**config.mk**
```make
export PLATFORM = ihp-sg13g2
export DESIGN_NAME = xc_malu_mul_ctrl
export DESIGN_NICKNAME = d
export VERILOG_FILES = /design/src/rtl/xc_malu_mul_ctrl.sv
export SDC_FILE = /design/constraint.sdc
export NUM_CORES = 1
export LEC_CHECK = 0
export ABC_AREA = 1
export BUFFER_PORTS_ARGS = -buffer_cell sg13g2_buf_2
export CAP_MARGIN = 20
export CORE_MARGIN = 17
export CORE_UTILIZATION = 50
export CTS_BUF_LIST = sg13g2_buf_16
export CTS_CLUSTER_SIZE = 6
export DETAILED_ROUTE_END_ITERATION = 12
export MAX_ROUTING_LAYER = Metal4
export PLACE_DENSITY_LB_ADDON = 0.1
export SYNTH_ARGS = -nofsm -noshare
export SYNTH_HDL_FRONTEND = slang
export SYNTH_SLANG_ARGS = --single-unit
export TNS_END_PERCENT = 30
```
**constraint.sdc**
```tcl
create_clock -name g_clk -period 6.3 [get_ports g_clk]
set_clock_uncertainty 0.1 [all_clocks]
set_input_delay 0.315 -clock g_clk [delete_from_list [all_inputs] [get_ports g_clk]]
set_output_delay 0.315 -clock g_clk [all_outputs]
set_load 0.01 [all_outputs]
```
**src/rtl/xc_malu_mul_ctrl.sv**
```systemverilog
// Sequencer for the iterative shift-add / carry-less multiply step datapath.
// Latency: 33 cycles from accepted request to ready pulse (1 cycle on the zero-operand shortcut).
// Backpressure: one op in flight; requester holds valid until ready; flush or dropped valid aborts.
module xc_malu_mul_ctrl #(
    parameter int FAST_ZERO = 1
) (
    input  logic        g_clk,
    input  logic        g_reset,
    input  logic        valid,
    input  logic        flush,
    input  logic [31:0] rs1,
    input  logic [31:0] rs2,
    input  logic        op_mul,
    input  logic        op_mulh,
    input  logic        op_mulhu,
    input  logic        op_mulhsu,
    input  logic        op_clmul,
    input  logic        op_clmulh,
    output logic        ready,
    output logic [31:0] result,
    output logic [31:0] step_rs1,
    output logic [31:0] step_rs2,
    output logic [5:0]  step_count,
    output logic [63:0] step_acc,
    output logic [31:0] step_arg_0,
    output logic        step_carryless,
    output logic        step_lhs_sign,
    output logic        step_rhs_sign,
    input  logic [63:0] step_n_acc,
    input  logic [31:0] step_n_arg_0,
    input  logic        step_ready
);

    typedef enum logic [1:0] {
        IDLE = 2'd0,
        RUN  = 2'd1,
        DONE = 2'd2
    } state_t;

    localparam logic [5:0] LAST_COUNT = 6'd32;

    state_t      state;
    state_t      n_state;

    logic [31:0] lat_rs1;
    logic [31:0] lat_rs2;
    logic [63:0] acc;
    logic [31:0] arg_0;
    logic [5:0]  count;

    // Latched op decode, one bit per supported operation.
    logic        lat_mul;
    logic        lat_mulh;
    logic        lat_mulhu;
    logic        lat_mulhsu;
    logic        lat_clmul;
    logic        lat_clmulh;

    logic [5:0]  op_vec;
    logic        op_onehot;
    logic        start;
    logic        zero_operand;
    logic        take_shortcut;
    logic        abort_run;
    logic        step_en;
    logic        hi_select;

    // Request decode: exactly one op bit must be set for the request to be taken.
    always_comb begin
        op_vec        = {op_clmulh, op_clmul, op_mulhsu, op_mulhu, op_mulh, op_mul};
        op_onehot     = (op_vec != 6'd0) && ((op_vec & (op_vec - 6'd1)) == 6'd0);
        start         = valid && !flush && op_onehot;
        zero_operand  = (rs1 == 32'd0) || (rs2 == 32'd0);
        take_shortcut = (FAST_ZERO != 0) && zero_operand;
        // Dropping valid mid-iteration is the requester walking away from the op.
        abort_run     = flush || !valid;
        step_en       = (state == RUN) && !abort_run && !step_ready;
    end

    // State register.
    always_ff @(posedge g_clk or posedge g_reset) begin
        if (g_reset) begin
            state <= IDLE;
        end else begin
            state <= n_state;
        end
    end

    // Next-state logic; flush wins over every other transition.
    always_comb begin
        n_state = state;
        case (state)
            IDLE: begin
                if (start) begin
                    n_state = take_shortcut ? DONE : RUN;
                end
            end
            RUN: begin
                if (abort_run) begin
                    n_state = IDLE;
                end else if (step_ready) begin
                    n_state = DONE;
                end
            end
            DONE: begin
                n_state = IDLE;
            end
            default: begin
                n_state = IDLE;
            end
        endcase
    end

    // Operand and op capture at acceptance; ignored for the rest of the op.
    always_ff @(posedge g_clk or posedge g_reset) begin
        if (g_reset) begin
            lat_rs1    <= 32'd0;
            lat_rs2    <= 32'd0;
            lat_mul    <= 1'b0;
            lat_mulh   <= 1'b0;
            lat_mulhu  <= 1'b0;
            lat_mulhsu <= 1'b0;
            lat_clmul  <= 1'b0;
            lat_clmulh <= 1'b0;
        end else if ((state == IDLE) && start) begin
            lat_rs1    <= rs1;
            lat_rs2    <= rs2;
            lat_mul    <= op_mul;
            lat_mulh   <= op_mulh;
            lat_mulhu  <= op_mulhu;
            lat_mulhsu <= op_mulhsu;
            lat_clmul  <= op_clmul;
            lat_clmulh <= op_clmulh;
        end
    end

    // Accumulator, multiplier shift register and step counter.
    always_ff @(posedge g_clk or posedge g_reset) begin
        if (g_reset) begin
            acc   <= 64'd0;
            arg_0 <= 32'd0;
            count <= 6'd0;
        end else if ((state == IDLE) && start) begin
            // The shortcut also lands here: a zero accumulator is the zero result.
            acc   <= 64'd0;
            arg_0 <= rs2;
            count <= 6'd0;
        end else if (step_en) begin
            acc   <= step_n_acc;
            arg_0 <= step_n_arg_0;
            // Saturate rather than wrap if the datapath is ever late with step_ready.
            if (count != LAST_COUNT) begin
                count <= count + 6'd1;
            end
        end
    end

    // Step datapath controls and the result mux.
    always_comb begin
        hi_select      = lat_mulh || lat_mulhu || lat_mulhsu || lat_clmulh;
        step_rs1       = lat_rs1;
        step_rs2       = lat_rs2;
        step_count     = count;
        step_acc       = acc;
        step_arg_0     = arg_0;
        step_carryless = lat_clmul || lat_clmulh;
        step_lhs_sign  = lat_mulh || lat_mulhsu;
        step_rhs_sign  = lat_mulh;
        // A flush arriving in DONE suppresses the pulse for that op.
        ready          = (state == DONE) && !flush;
        result         = 32'd0;
        if (ready) begin
            result = hi_select ? acc[63:32] : acc[31:0];
        end
    end

    // lat_mul has no control role of its own: a latched op that is not any of the
    // others selects the low product word, which is the default above.
    logic unused_lat_mul;
    assign unused_lat_mul = lat_mul;

endmodule
```
After elaboration in Yosys (flattened, before gate mapping) --
Cells that the tools add are included.
Word-level totals: flip-flop bits (word level) 173, output and inout port bits 202, word-level logic and storage cells 60
Cells by class: add/sub/neg operators 2, equality and inequality tests 5, multiplexer cells 14, bitwise operators 1, reductions and logical operators 27
Operators with widths (count):
- $mux W32 | 4
- $mux W64 | 2
- $logic_not A32 Y1 | 2
- $mux W6 | 3
- $mux W2 | 4
- $logic_and A1 B1 Y1 | 7
- $logic_or A1 B1 Y1 | 7
- $add A6 B1 Y6 const B | 1
- $and A6 B6 Y6 | 1
- $logic_not A6 Y1 | 1
- $ne A6 B6 Y1 const B | 1
- $reduce_bool A6 Y1 | 1
- $sub A6 B1 Y6 const B | 1
- $logic_not A1 Y1 | 4
- $pmux W2 S2 | 1
- $reduce_and A2 Y1 | 2
- $reduce_bool A2 Y1 | 2
- $ne A3 B3 Y1 const B | 1
- $eq A2 B1 Y1 const B | 1
- $eq A2 B2 Y1 const B | 1
- $logic_not A2 Y1 | 1
- $ne A2 B2 Y1 const B | 1

Logic depth before layout (Yosys ltp) --
Gate-level depths: netlist of the first run.
word-level depth 8, gate-level depth with buffers 11, mapped depth without buffers 9

Least setup slack after synthesis of the first run --
Ideal clock, no wire load.
path kind input port to output port, start point in flush, end point out result[22], arrival time 909 ps, data required time 5885 ps, path slack 4976 ps, cell stages on the path 6, cell sequence inv_2 and3_1 buf_1 buf_1 o21ai_1 a21oi_1
Between the ends: word-level cells in the longest chain between the ends 3
Ends and longest elaborated chain:
- start, declared | line 10 | input logic flush,
- $logic_not A1 Y1 | line 170 | ready = (state == DONE) && !flush;
- $logic_and A1 B1 Y1 | line 170
- net ready | line 19 | output logic ready,
- $mux W32 | line 172 | if (ready) begin
- end, declared | line 20 | output logic [31:0] result,
The timed path passes the listed nets, and every way through them passes these cells.

Final worst setup path of the first run --
start point reg lat_mulh (netlist: step_rhs_sign), end point out result[20]
Between the ends: word-level cells in the longest chain between the ends 5
Ends and longest elaborated chain:
- start, declared | line 53 | logic lat_mulh;
- start signal, assigned | line 129 | lat_mulh <= op_mulh;
- $logic_or A1 B1 Y1 (3 in a row) | line 160 | hi_select = lat_mulh || lat_mulhu || lat_mulhsu || lat_clmulh;
- $mux W32 | line 173 | result = hi_select ? acc[63:32] : acc[31:0];
- $mux W32 | line 172
No other way between the ends.

==> run summary, run 1 <==
cells on worst reg2reg path = 11
post-synthesis sequential area ratio = 0.545
Detail Placement HPWL = 33000 um
Comb pwr share = 0.113
clock buffer count from CTS = 49
Syn-to-layout area delta = 36.2%
drt first-iter violations = 399
switching power = 0.732 mW
fillers = 1474
# hold bufs at CTS = 0
Tot Pwr = 3.82 mW
Cells after Synth = 993
wire length on Metal2 = 21200 um
worst vdd ir = 5.13 mV
top-count cell post-synth = nand2_1
drt total wl = 40700 um
Worst Tran Pin Value = 0.360 ns
multi-input logic area = 5770 sq um
CP required = 5.88 ns
Top Layer Used = Metal4
CP arrival = 1.78 ns
clock share of power = 0.409
CTS tree = done
Vias = 8210
clk slew on worst S/H paths = 0.02 ns
IO Count = 373
endpoints failing hold = 0
worst skew pair latency = 0.28 ns
top_reg_cell synth = dfrbpq_1
1st-pass router iterations = 4
Starting Density = 0.509
WL per Instance = 27.5 um
Tapcells = 0
Die Width = 210 um
Metal3 WL = 18200 um
Mapped Nets = 1164
max-slew violation count = 0
grt ovf = 0
Final ANT Viol Nets = 0
failing checks = fanout limit
sequential cell area = 8480 sq um
GPL Wtd Cong = 0.756
Pleak = 751 nW
top cell type's share of synthesized area = 0.545
H-tree level count = 5
first-pass GRT wire length = 60500 um
Sink Count = 173
Seq pwr share = 0.479
syn avg cell area = 15.7 sq um
minimum clock period = 2.20 ns
initial antenna violation count = 0
# nets final = 1637
Cell variety after synth = 29
mapped cell area = 15500 sq um
critical path startpoint category = register
Sw Share = 0.192
most area-consuming cells after synthesis = dfrbpq_1, nand2_1, a21oi_1
post-CTS setup buffer count = 0
core footprint = 30500 sq um
Crit Path Category = reg2out
Rel. slew slack = 0.857
commonest cells in the netlist = nand2_1, dfrbpq_1, a21oi_1, inv_1, o21ai_1
FMAX = 455 MHz
setup TNS = 0 ns
vias in the first global route = 8412
fin crit share = 0.349
max_cap viols = 0
share of cells above drive strength 1 = 0.327
RSZ-0062 raised after global routing = false
worst-path maximum fanout = 8
Pwr Density = 180 nW/um^2
largest net degree at the start of global routing = 17
Hold WC Path Type = in2reg
Cell Int Power = 3.08 mW
ant diodes = 0
largest area contributor in the netlist = dfrbpq_1
final setup fails = 0
Total GRT Usage = 0.165
port bufs = 372
post-cts gate resize count = 0
CTS Buffer Depth = 3
Ys Warns = 1
vias per inst = 5.56
DR DRC count = 0
register bit total from synthesis = 173
run status = finished with violations
clock root cell = buf_16
Metal4 routed WL = 1320 um
Die H = 210 um
max-fanout violation count = 1
Worst Hold Depth = 3
Rows = 46
CP Capture Type = output port
Die ar. = 44200 sq um
-- area by class of cell --
cell class                      count  area share
Timing Repair Buffer              481       0.197
Sequential cell                   173       0.400
Clock inverter                     13     0.00334
Multi-Input combinational cell    679       0.273
Inverter                           82      0.0217
Clock buffer                       49       0.105
-- worst max-delay path: stages (launching register included) --
cell and delay [ns]:
dfrbpq_1 0.19, nor2_1 0.13, nand3b_1 0.34, buf_1 0.23, buf_1 0.17, buf_1 0.15, o21ai_1 0.13, a21oi_1 0.06
buf_2 0.10
-- power by group through the flow --
stage          Sequential, mW  Combinational (mW)  Clock, mW
3_5_place_dp             1.83               0.433          0
6_report                 1.83               0.429       1.56
2_1_floorplan            1.87               0.156          0
5_1_grt                  1.84               0.471       1.62
4_1_cts                  1.83               0.433       1.57
3_3_place_gp             1.83               0.423          0
-- metal layers --
metal / GRT usage / up-vias
Metal1: - / 4222
Metal2: 0.299 / 3777
Metal3: 0.188 / 211
Metal4: 0.00170 / 0
Metal5: - / -
-- state kept, by name, indices dropped and copies added, names as in the netlist --
register,cells
lat_clmul,1
lat_clmulh,1
lat_mulhsu,1
lat_mulhu,1
state,2
step_acc,64
step_arg_0,32
step_count,6
step_rhs_sign,1
step_rs1,32
step_rs2,32
-- cell usage in the layout (no fill, tap or decap) --
master | netlist | routed
nand2_2 | 12 | 12
and3_1 | 1 | 1
dfrbpq_1 | 173 | 173
o21ai_1 | 70 | 70
nor2_1 | 60 | 60
inv_2 | 4 | 4
a21o_1 | 1 | 1
and2_1 | 1 | 1
nand4_1 | 2 | 2
nor2b_2 | 32 | 32
nand2b_2 | 8 | 8
nor3_1 | 3 | 3
nand2b_1 | 27 | 27
nor2b_1 | 35 | 35
buf_2 | 9 | 372
a21oi_1 | 96 | 96
nand3b_1 | 2 | 2
nor2_2 | 3 | 3
xor2_1 | 1 | 1
nand3_1 | 40 | 40
nor3_2 | 2 | 2
inv_1 | 77 | 90
nand2_1 | 282 | 282
inv_4 | 1 | 1
buf_16 | 4 | 49
xnor2_1 | 1 | 1
buf_1 | 25 | 109
-- cells by family (layout without fill, tap and decap cells) --
family	count (synthesis)	after routing	share of synthesized area
flip-flops	173	173	0.545
XOR/XNOR	2	2	0.00187
buffers and inverters	141	625	0.0836
AND/OR/NAND/NOR	510	510	0.272
AO/OA/AOI/OAI	167	167	0.0977
-- path summary, 6_finish.rpt --
path / slack (ns) / to / start
hold / removal: 0.11 / step_acc[19] / step_n_acc[19]
hold reg to reg: 0.18 / step_rs1[5] / step_rs1[5]
setup reg to reg: 4.36 / step_arg_0[2] / state[0]
max in group asynchronous: 4.57 / step_rs2[5] / g_reset
min in group asynchronous: 0.26 / step_rs1[28] / g_reset
setup / recovery: 4.10 / result[20] / step_rhs_sign
-- stage by stage --
| step | std cells | setup WS [ns] | hold WS (ns) | util | cell area [sq um] |
|---|---|---|---|---|---|
| after floorplan | 993 | 2.74 | 0.164 | - | 15500 |
| after global placement | 1415 | 4.19 | 0.177 | 0.618 | 18900 |
| after detailed placement | 1415 | 4.14 | 0.180 | 0.618 | 18900 |
| after CTS | 1477 | 4.07 | 0.0809 | 0.693 | 21200 |
| after global routing | 1477 | 3.92 | 0.0836 | 0.693 | 21200 |
| final | 1477 | 4.10 | 0.106 | 0.693 | 21200 |
No activity file was read; power rests on OpenSTA's default activity.
==> inputs of run 2 (changes only) <==
Settings changed: CORE_UTILIZATION 50 to 45.
Clock period 6.3 ns to 1.9 ns, I/O delays scaled along.
==> run 2 against run 1 <==
The run still ends with fanout limit unresolved. First-iteration DRC count rose by 8.0%. Global-route usage rose by 0.26 points. Setup slack got worse by 4.0 ns. Clock power rose to 3.3 times the previous value. Combinational power rose to 3.9 times the previous value. Total power rose to 3.4 times the previous value. Largest cell class unchanged. Largest power group unchanged. Highest routed layer unchanged.
==> run summary, run 2 (synthesized netlist as in run 1, its figures left out) <==
run status = finished with violations
failing checks = fanout limit
CTS Buffer Depth = 3
core footprint = 33600 sq um
max-fanout violation count = 1
Rows = 48
fillers = 1426
worst skew pair latency = 0.28 ns
max_cap viols = 0
most frequent cells in the layout = buf_2, nand2_1, dfrbpq_1
fin crit share = 0.931
Starting Density = 0.462
CP arrival = 1.84 ns
GR Util Metal4 = 0.00273
grt peak-use layer = Metal2
Final ANT Viol Nets = 0
drt first-iter violations = 431
Hold WC Path Type = in2reg
routing usage on Metal3 = 0.188
CP Capture Type = register
Critical path origin = op_mulh
1st-pass router iterations = 5
Non-Filler Instances = 1672
setup TNS = 0 ns
share of cells above drive strength 1 = 0.306
Vias = 8997
worst reg2reg startpoint = state[0]
post-cts gate resize count = 0
first-pass GRT wire length = 67800 um
Critical path destination = step_arg_0[6]
grt ovf = 0
Die H = 220 um
Total GRT Usage = 0.168
IO Count = 373
cells on worst reg2reg path = 10
Pleak = 833 nW
RSZ-0062 raised after global routing = false
Rel. slew slack = 0.854
most common cell after layout, fill and taps aside = buf_2
# nets final = 1832
clock buffer count from CTS = 49
H-tree level count = 5
Die Width = 220 um
Detail Placement HPWL = 32900 um
worst vdd ir = 9.68 mV
drt total wl = 44800 um
R2R setup slack = 0.19 ns
CP required = 1.97 ns
critical path startpoint category = primary input
clock root cell = buf_16
endpoints failing hold = 0
max-slew violation count = 0
DR DRC count = 0
WL per Instance = 26.8 um
Cell Count Post-Placement = 1436
worst r2r dst = step_arg_0[6]
Syn-to-layout area delta = 55.9%
Worst Tran Pin Value = 0.366 ns
initial antenna violation count = 0
Tapcells = 0
number of flip-flops in the largest register = 64
Pwr Density = 532 nW/um^2
GPL Wtd Cong = 0.723
largest net degree at the start of global routing = 17
CTS tree = done
clk slew on worst S/H paths = 0.02 ns
Die ar. = 48300 sq um
Crit Path Category = in2reg
vias in the first global route = 9321
worst-path maximum fanout = 8
port bufs = 372
Metal2 Use GR = 0.307
ant diodes = 0
Sink Count = 173
vias per inst = 5.38
minimum clock period = 1.77 ns
final setup fails = 0
FMAX = 565 MHz
[run 2: cell count changes in the layout (fill, tap and decap cells not counted), moves of 2 or more]
| cell | before | now |
|---|---|---|
| buf_8 | 0 | 2 |
| buf_4 | 0 | 7 |
| buf_1 | 109 | 106 |
| dlygate4sd3_1 | 0 | 170 |
| buf_2 | 372 | 391 |
[run 2: report_power, final]
group	switching (mW)	total, mW	internal (mW)
Sequential	0.271	6.07	5.80
Clock	1.42	5.17	3.75
Combinational	0.785	1.66	0.871
Total	2.48	12.9	10.4
[run 2: how the worst min path moves through the flow]
stage	end	startpoint	cells after the start	slack [ns]
after floorplan	lat_clmulh	op_clmulh	2	0.09
after global placement	step_acc[53]	step_n_acc[53]	3	0.17
after detailed placement	step_acc[53]	step_n_acc[53]	3	0.17
after CTS	state[1]	valid	6	0.03
after global routing	state[1]	valid	6	0.07
final	state[1]	valid	6	0.05
[run 2: critical path, stage by stage]
cell and delay [ns]:
dlygate4sd3_1 0.36, buf_2 0.09, nor2_2 0.08, nand3_1 0.13
nor2_2 0.09, nor2_2 0.05, nand3_1 0.04, buf_4 0.11
buf_4 0.12, buf_4 0.13, nor2b_2 0.04, nor2b_1 0.06
nand2_1 0.06, dlygate4sd3_1 0.39
[run 2: final cells by class]
| cell class | count | area [sq um] | area share |
|---|---|---|---|
| flip-flops and latches | 173 | 8480 | 0.350 |
| repair buffers | 676 | 7240 | 0.299 |
| multi-input cells | 679 | 5770 | 0.238 |
| clock buffers | 49 | 2220 | 0.0917 |
| inverters | 82 | 461 | 0.0190 |
| clock inverters | 13 | 70.8 | 0.00292 |
[run 2: what timing repair did]
| item | in CTS | in global routing |
|---|---|---|
| hold buffers | 170 | 0 |
| setup buffers | 0 | 4 |
| hold endpoints to repair | 167 | 0 |
| endpoints found under the setup margin | 0 | 4 |
[run 2: metrics by stage]
step / util / total power [mW] / hold slack [ns] / cell area (sq um) / setup slack, ns
after floorplan: - / 6.67 / 0.0943 / 15500 / 0.000972
after global placement: 0.569 / 7.49 / 0.168 / 19100 / 0.394
after detailed placement: 0.569 / 7.51 / 0.172 / 19100 / 0.379
after CTS: 0.720 / 12.9 / 0.0302 / 24200 / 0.0182
after global routing: 0.721 / 13.3 / 0.0660 / 24200 / 0.0237
final: 0.721 / 12.9 / 0.0516 / 24200 / 0.132
[run 2: per-layer routing]
metal   routed length (um)  up-vias
Metal5                   0        -
Metal4                1630        0
Metal3               19500      232
Metal2               23700     4152
Metal1                   -     4613
==> inputs of run 3 (changes only) <==
Settings changed: ABC_AREA 1 to unset, MAX_ROUTING_LAYER Metal4 to unset.
==> run 3 against run 2 <==
Non-clock buffer count down 16. Register-to-register slack improved by 0.21 ns. Sequential share of layout area increased by 1.3 points. Global-route usage fell by 4.3 points. Largest cell class unchanged. Highest routed layer is now Metal5. First-iteration DRC count rose by 26%. Count of clock-buffer cells in the layout did not move. Sequential power grew 2%. The flow still finishes with violations (fanout limit). Largest power group unchanged. Critical endpoint is now step_arg_0[17].
==> run summary, run 3 <==
run status = finished with violations
failing checks = fanout limit
CTS Buffer Depth = 3
worst-path maximum fanout = 8
fin area = 23300 sq um
CP required = 1.97 ns
max-fanout violation count = 1
Critical path origin = op_mulh
fin crit share = 0.896
multi-input logic area = 5470 sq um
sequential cell area = 8480 sq um
main combinational cell family by area after synthesis = simple AND/OR/NAND/NOR gates
share of cells above drive strength 1 = 0.304
ant diodes = 0
largest area contributor in the netlist = dfrbpq_1
top_reg_cell synth = dfrbpq_1
simple-gate share of the synthesized area = 0.169
Cell Chain, Critical Path = dlygate4sd3_1 -> buf_2 -> o21ai_1 -> buf_1 -> buf_1 -> buf_1 -> nand3_1 -> o21ai_1 -> a21o_1
Rel. slew slack = 0.880
vias in the first global route = 8776
fillers = 1298
Total GRT Usage = 0.125
wire length on Metal2 = 23300 um
WL per Instance = 30.1 um
endpoints failing hold = 0
core footprint = 31800 sq um
Die Width = 214 um
max_cap viols = 0
register bit total from synthesis = 173
area post-placement = 18300 sq um
vias per inst = 5.74
critical path startpoint category = primary input
H-tree level count = 5
Metal4 routed WL = 1360 um
Detail Placement HPWL = 32400 um
port bufs = 372
post-CTS setup buffer count = 0
Metal3 WL = 19200 um
Cell variety after synth = 24
Cells after Synth = 793
CP Capture Type = register
Compound-Gate Fraction of Synth Area = 0.115
setup TNS = 0 ns
# nets final = 1615
slowest stage delay, CP = 0.38 ns
Rows = 47
Hold WC Path Type = in2reg
worst reg2reg startpoint = state[0]
CTS tree = done
DR DRC count = 0
Die ar. = 45600 sq um
post-synthesis sequential area ratio = 0.584
FMAX = 587 MHz
Pleak = 772 nW
largest net degree at the start of global routing = 17
first-pass GRT wire length = 64600 um
top-count cell post-synth = nand2_1
RSZ-0062 raised after global routing = false
xor/xnor share of the synthesized area = 0.00600
CP most frequent cell = buf_1
most area-consuming cells after synthesis = dfrbpq_1, nand2_1, mux2_1
Mapped Nets = 964
Ys Warns = 1
post-synthesis mux area share = 0.0875
IO Count = 373
final setup fails = 0
commonest cells in the netlist = nand2_1, dfrbpq_1, a21oi_1, mux2_1, buf_1
clk slew on worst S/H paths = 0.02 ns
worst vdd ir = 9.68 mV
most frequent cells in the layout = buf_2, nand2_1, dfrbpq_1
Top Layer Used = Metal5
Place WS = 0.303 ns
drt total wl = 43800 um
mapped cell area = 14500 sq um
Sink Count = 173
number of flip-flops in the largest register = 64
Crit Path Category = in2reg
minimum clock period = 1.70 ns
syn avg cell area = 18.3 sq um
clock buffer count from CTS = 49
GPL Wtd Cong = 0.601
Slowest cell on crit path = dlygate4sd3_1
Tot Pwr = 13.1 mW
drt first-iter violations = 541
Vias = 8351
clock root cell = buf_16
Tapcells = 0
worst setup margin = 0.197 ns
top cell type's share of synthesized area = 0.584
worst skew pair latency = 0.28 ns
Worst Tran Pin Value = 0.300 ns
Syn-to-layout area delta = 60.9%
initial antenna violation count = 0
Die H = 214 um
Pwr Density = 562 nW/um^2
hold path start = valid
CP arrival = 1.77 ns
most common cell after layout, fill and taps aside = buf_2
grt ovf = 0
max-slew violation count = 0
Final ANT Viol Nets = 0
1st-pass router iterations = 4
Starting Density = 0.456
==> run 3: cell count changes in the layout (fill, tap and decap cells not counted), moves of 12 or more <==
cell | before | now
inv_1 | 89 | 15
mux2_1 | 0 | 70
nand2_1 | 282 | 232
nor2_1 | 60 | 12
o21ai_1 | 70 | 34
nor2b_1 | 35 | 0
a21o_1 | 1 | 35
nor2b_2 | 32 | 0
nand2b_1 | 27 | 1
nor4_1 | 0 | 18
nand2_2 | 12 | 0
==> run 3: what timing repair did <==
| action | CTS | global route |
|---|---|---|
| hold buffers | 167 | 0 |
| resized for setup | 0 | 0 |
| endpoints found under the hold margin | 167 | 0 |
==> run 3: per-stage QoR <==
step / instances / hold slack [ns] / util
6_report: 1455 / 0.0309 / 0.734
5_1_grt: 1455 / 0.0282 / 0.734
4_1_cts: 1455 / 0.0133 / 0.734
3_5_place_dp: 1226 / 0.168 / 0.576
3_3_place_gp: 1226 / 0.165 / 0.576
2_1_floorplan: 793 / 0.0906 / -
==> run 3: routing by layer <==
metal | vias to the layer above | global-route usage
Metal1 | 4154 | -
Metal3 | 202 | 0.192
Metal2 | 3992 | 0.316
Metal5 | - | 0
Metal4 | 3 | 0.00436
==> run 3: power by group <==
part           internal [mW]  switching [mW]  total (mW)
Sequential              5.89           0.287        6.17
Combinational          0.979           0.822        1.80
Clock                   3.75            1.40        5.16
Total                   10.6            2.51        13.1
==> run 3: critical path: cells and delay by family <==
family | cells | cell delay, ns
buf+inv | 5 | 1.07
compound gates | 3 | 0.46
simple gates | 1 | 0.13
==> run 3: path summary, 6_finish.rpt <==
| path | slack [ns] | to | cells after the start |
|---|---|---|---|
| worst min register to register | 0.20 | step_arg_0[28] | 1 |
| min in group asynchronous | 0.38 | step_rs1[9] | 3 |
| max in group asynchronous | 0.69 | step_acc[9] | 6 |
| worst max register to register | 0.40 | step_arg_0[17] | 7 |
| worst max-delay path | 0.20 | step_arg_0[17] | 9 |
| worst min-delay path | 0.03 | state[1] | 5 |
==> run 3: logic make-up after synthesis <==
logic type             Yosys count
multiplexers                    70
AND/OR/NAND/NOR                312
buffers and inverters           63
AO/OA/AOI/OAI                  169
XOR/XNOR                         6
flip-flops                     173
==> run 3: final cells by class <==
type	instances	share of cell area
clock buffer	49	0.0952
clock inverter	13	0.00303
inverter	3	0.000777
multi-input combinational	557	0.234
sequential	173	0.363
timing repair buffer	660	0.304
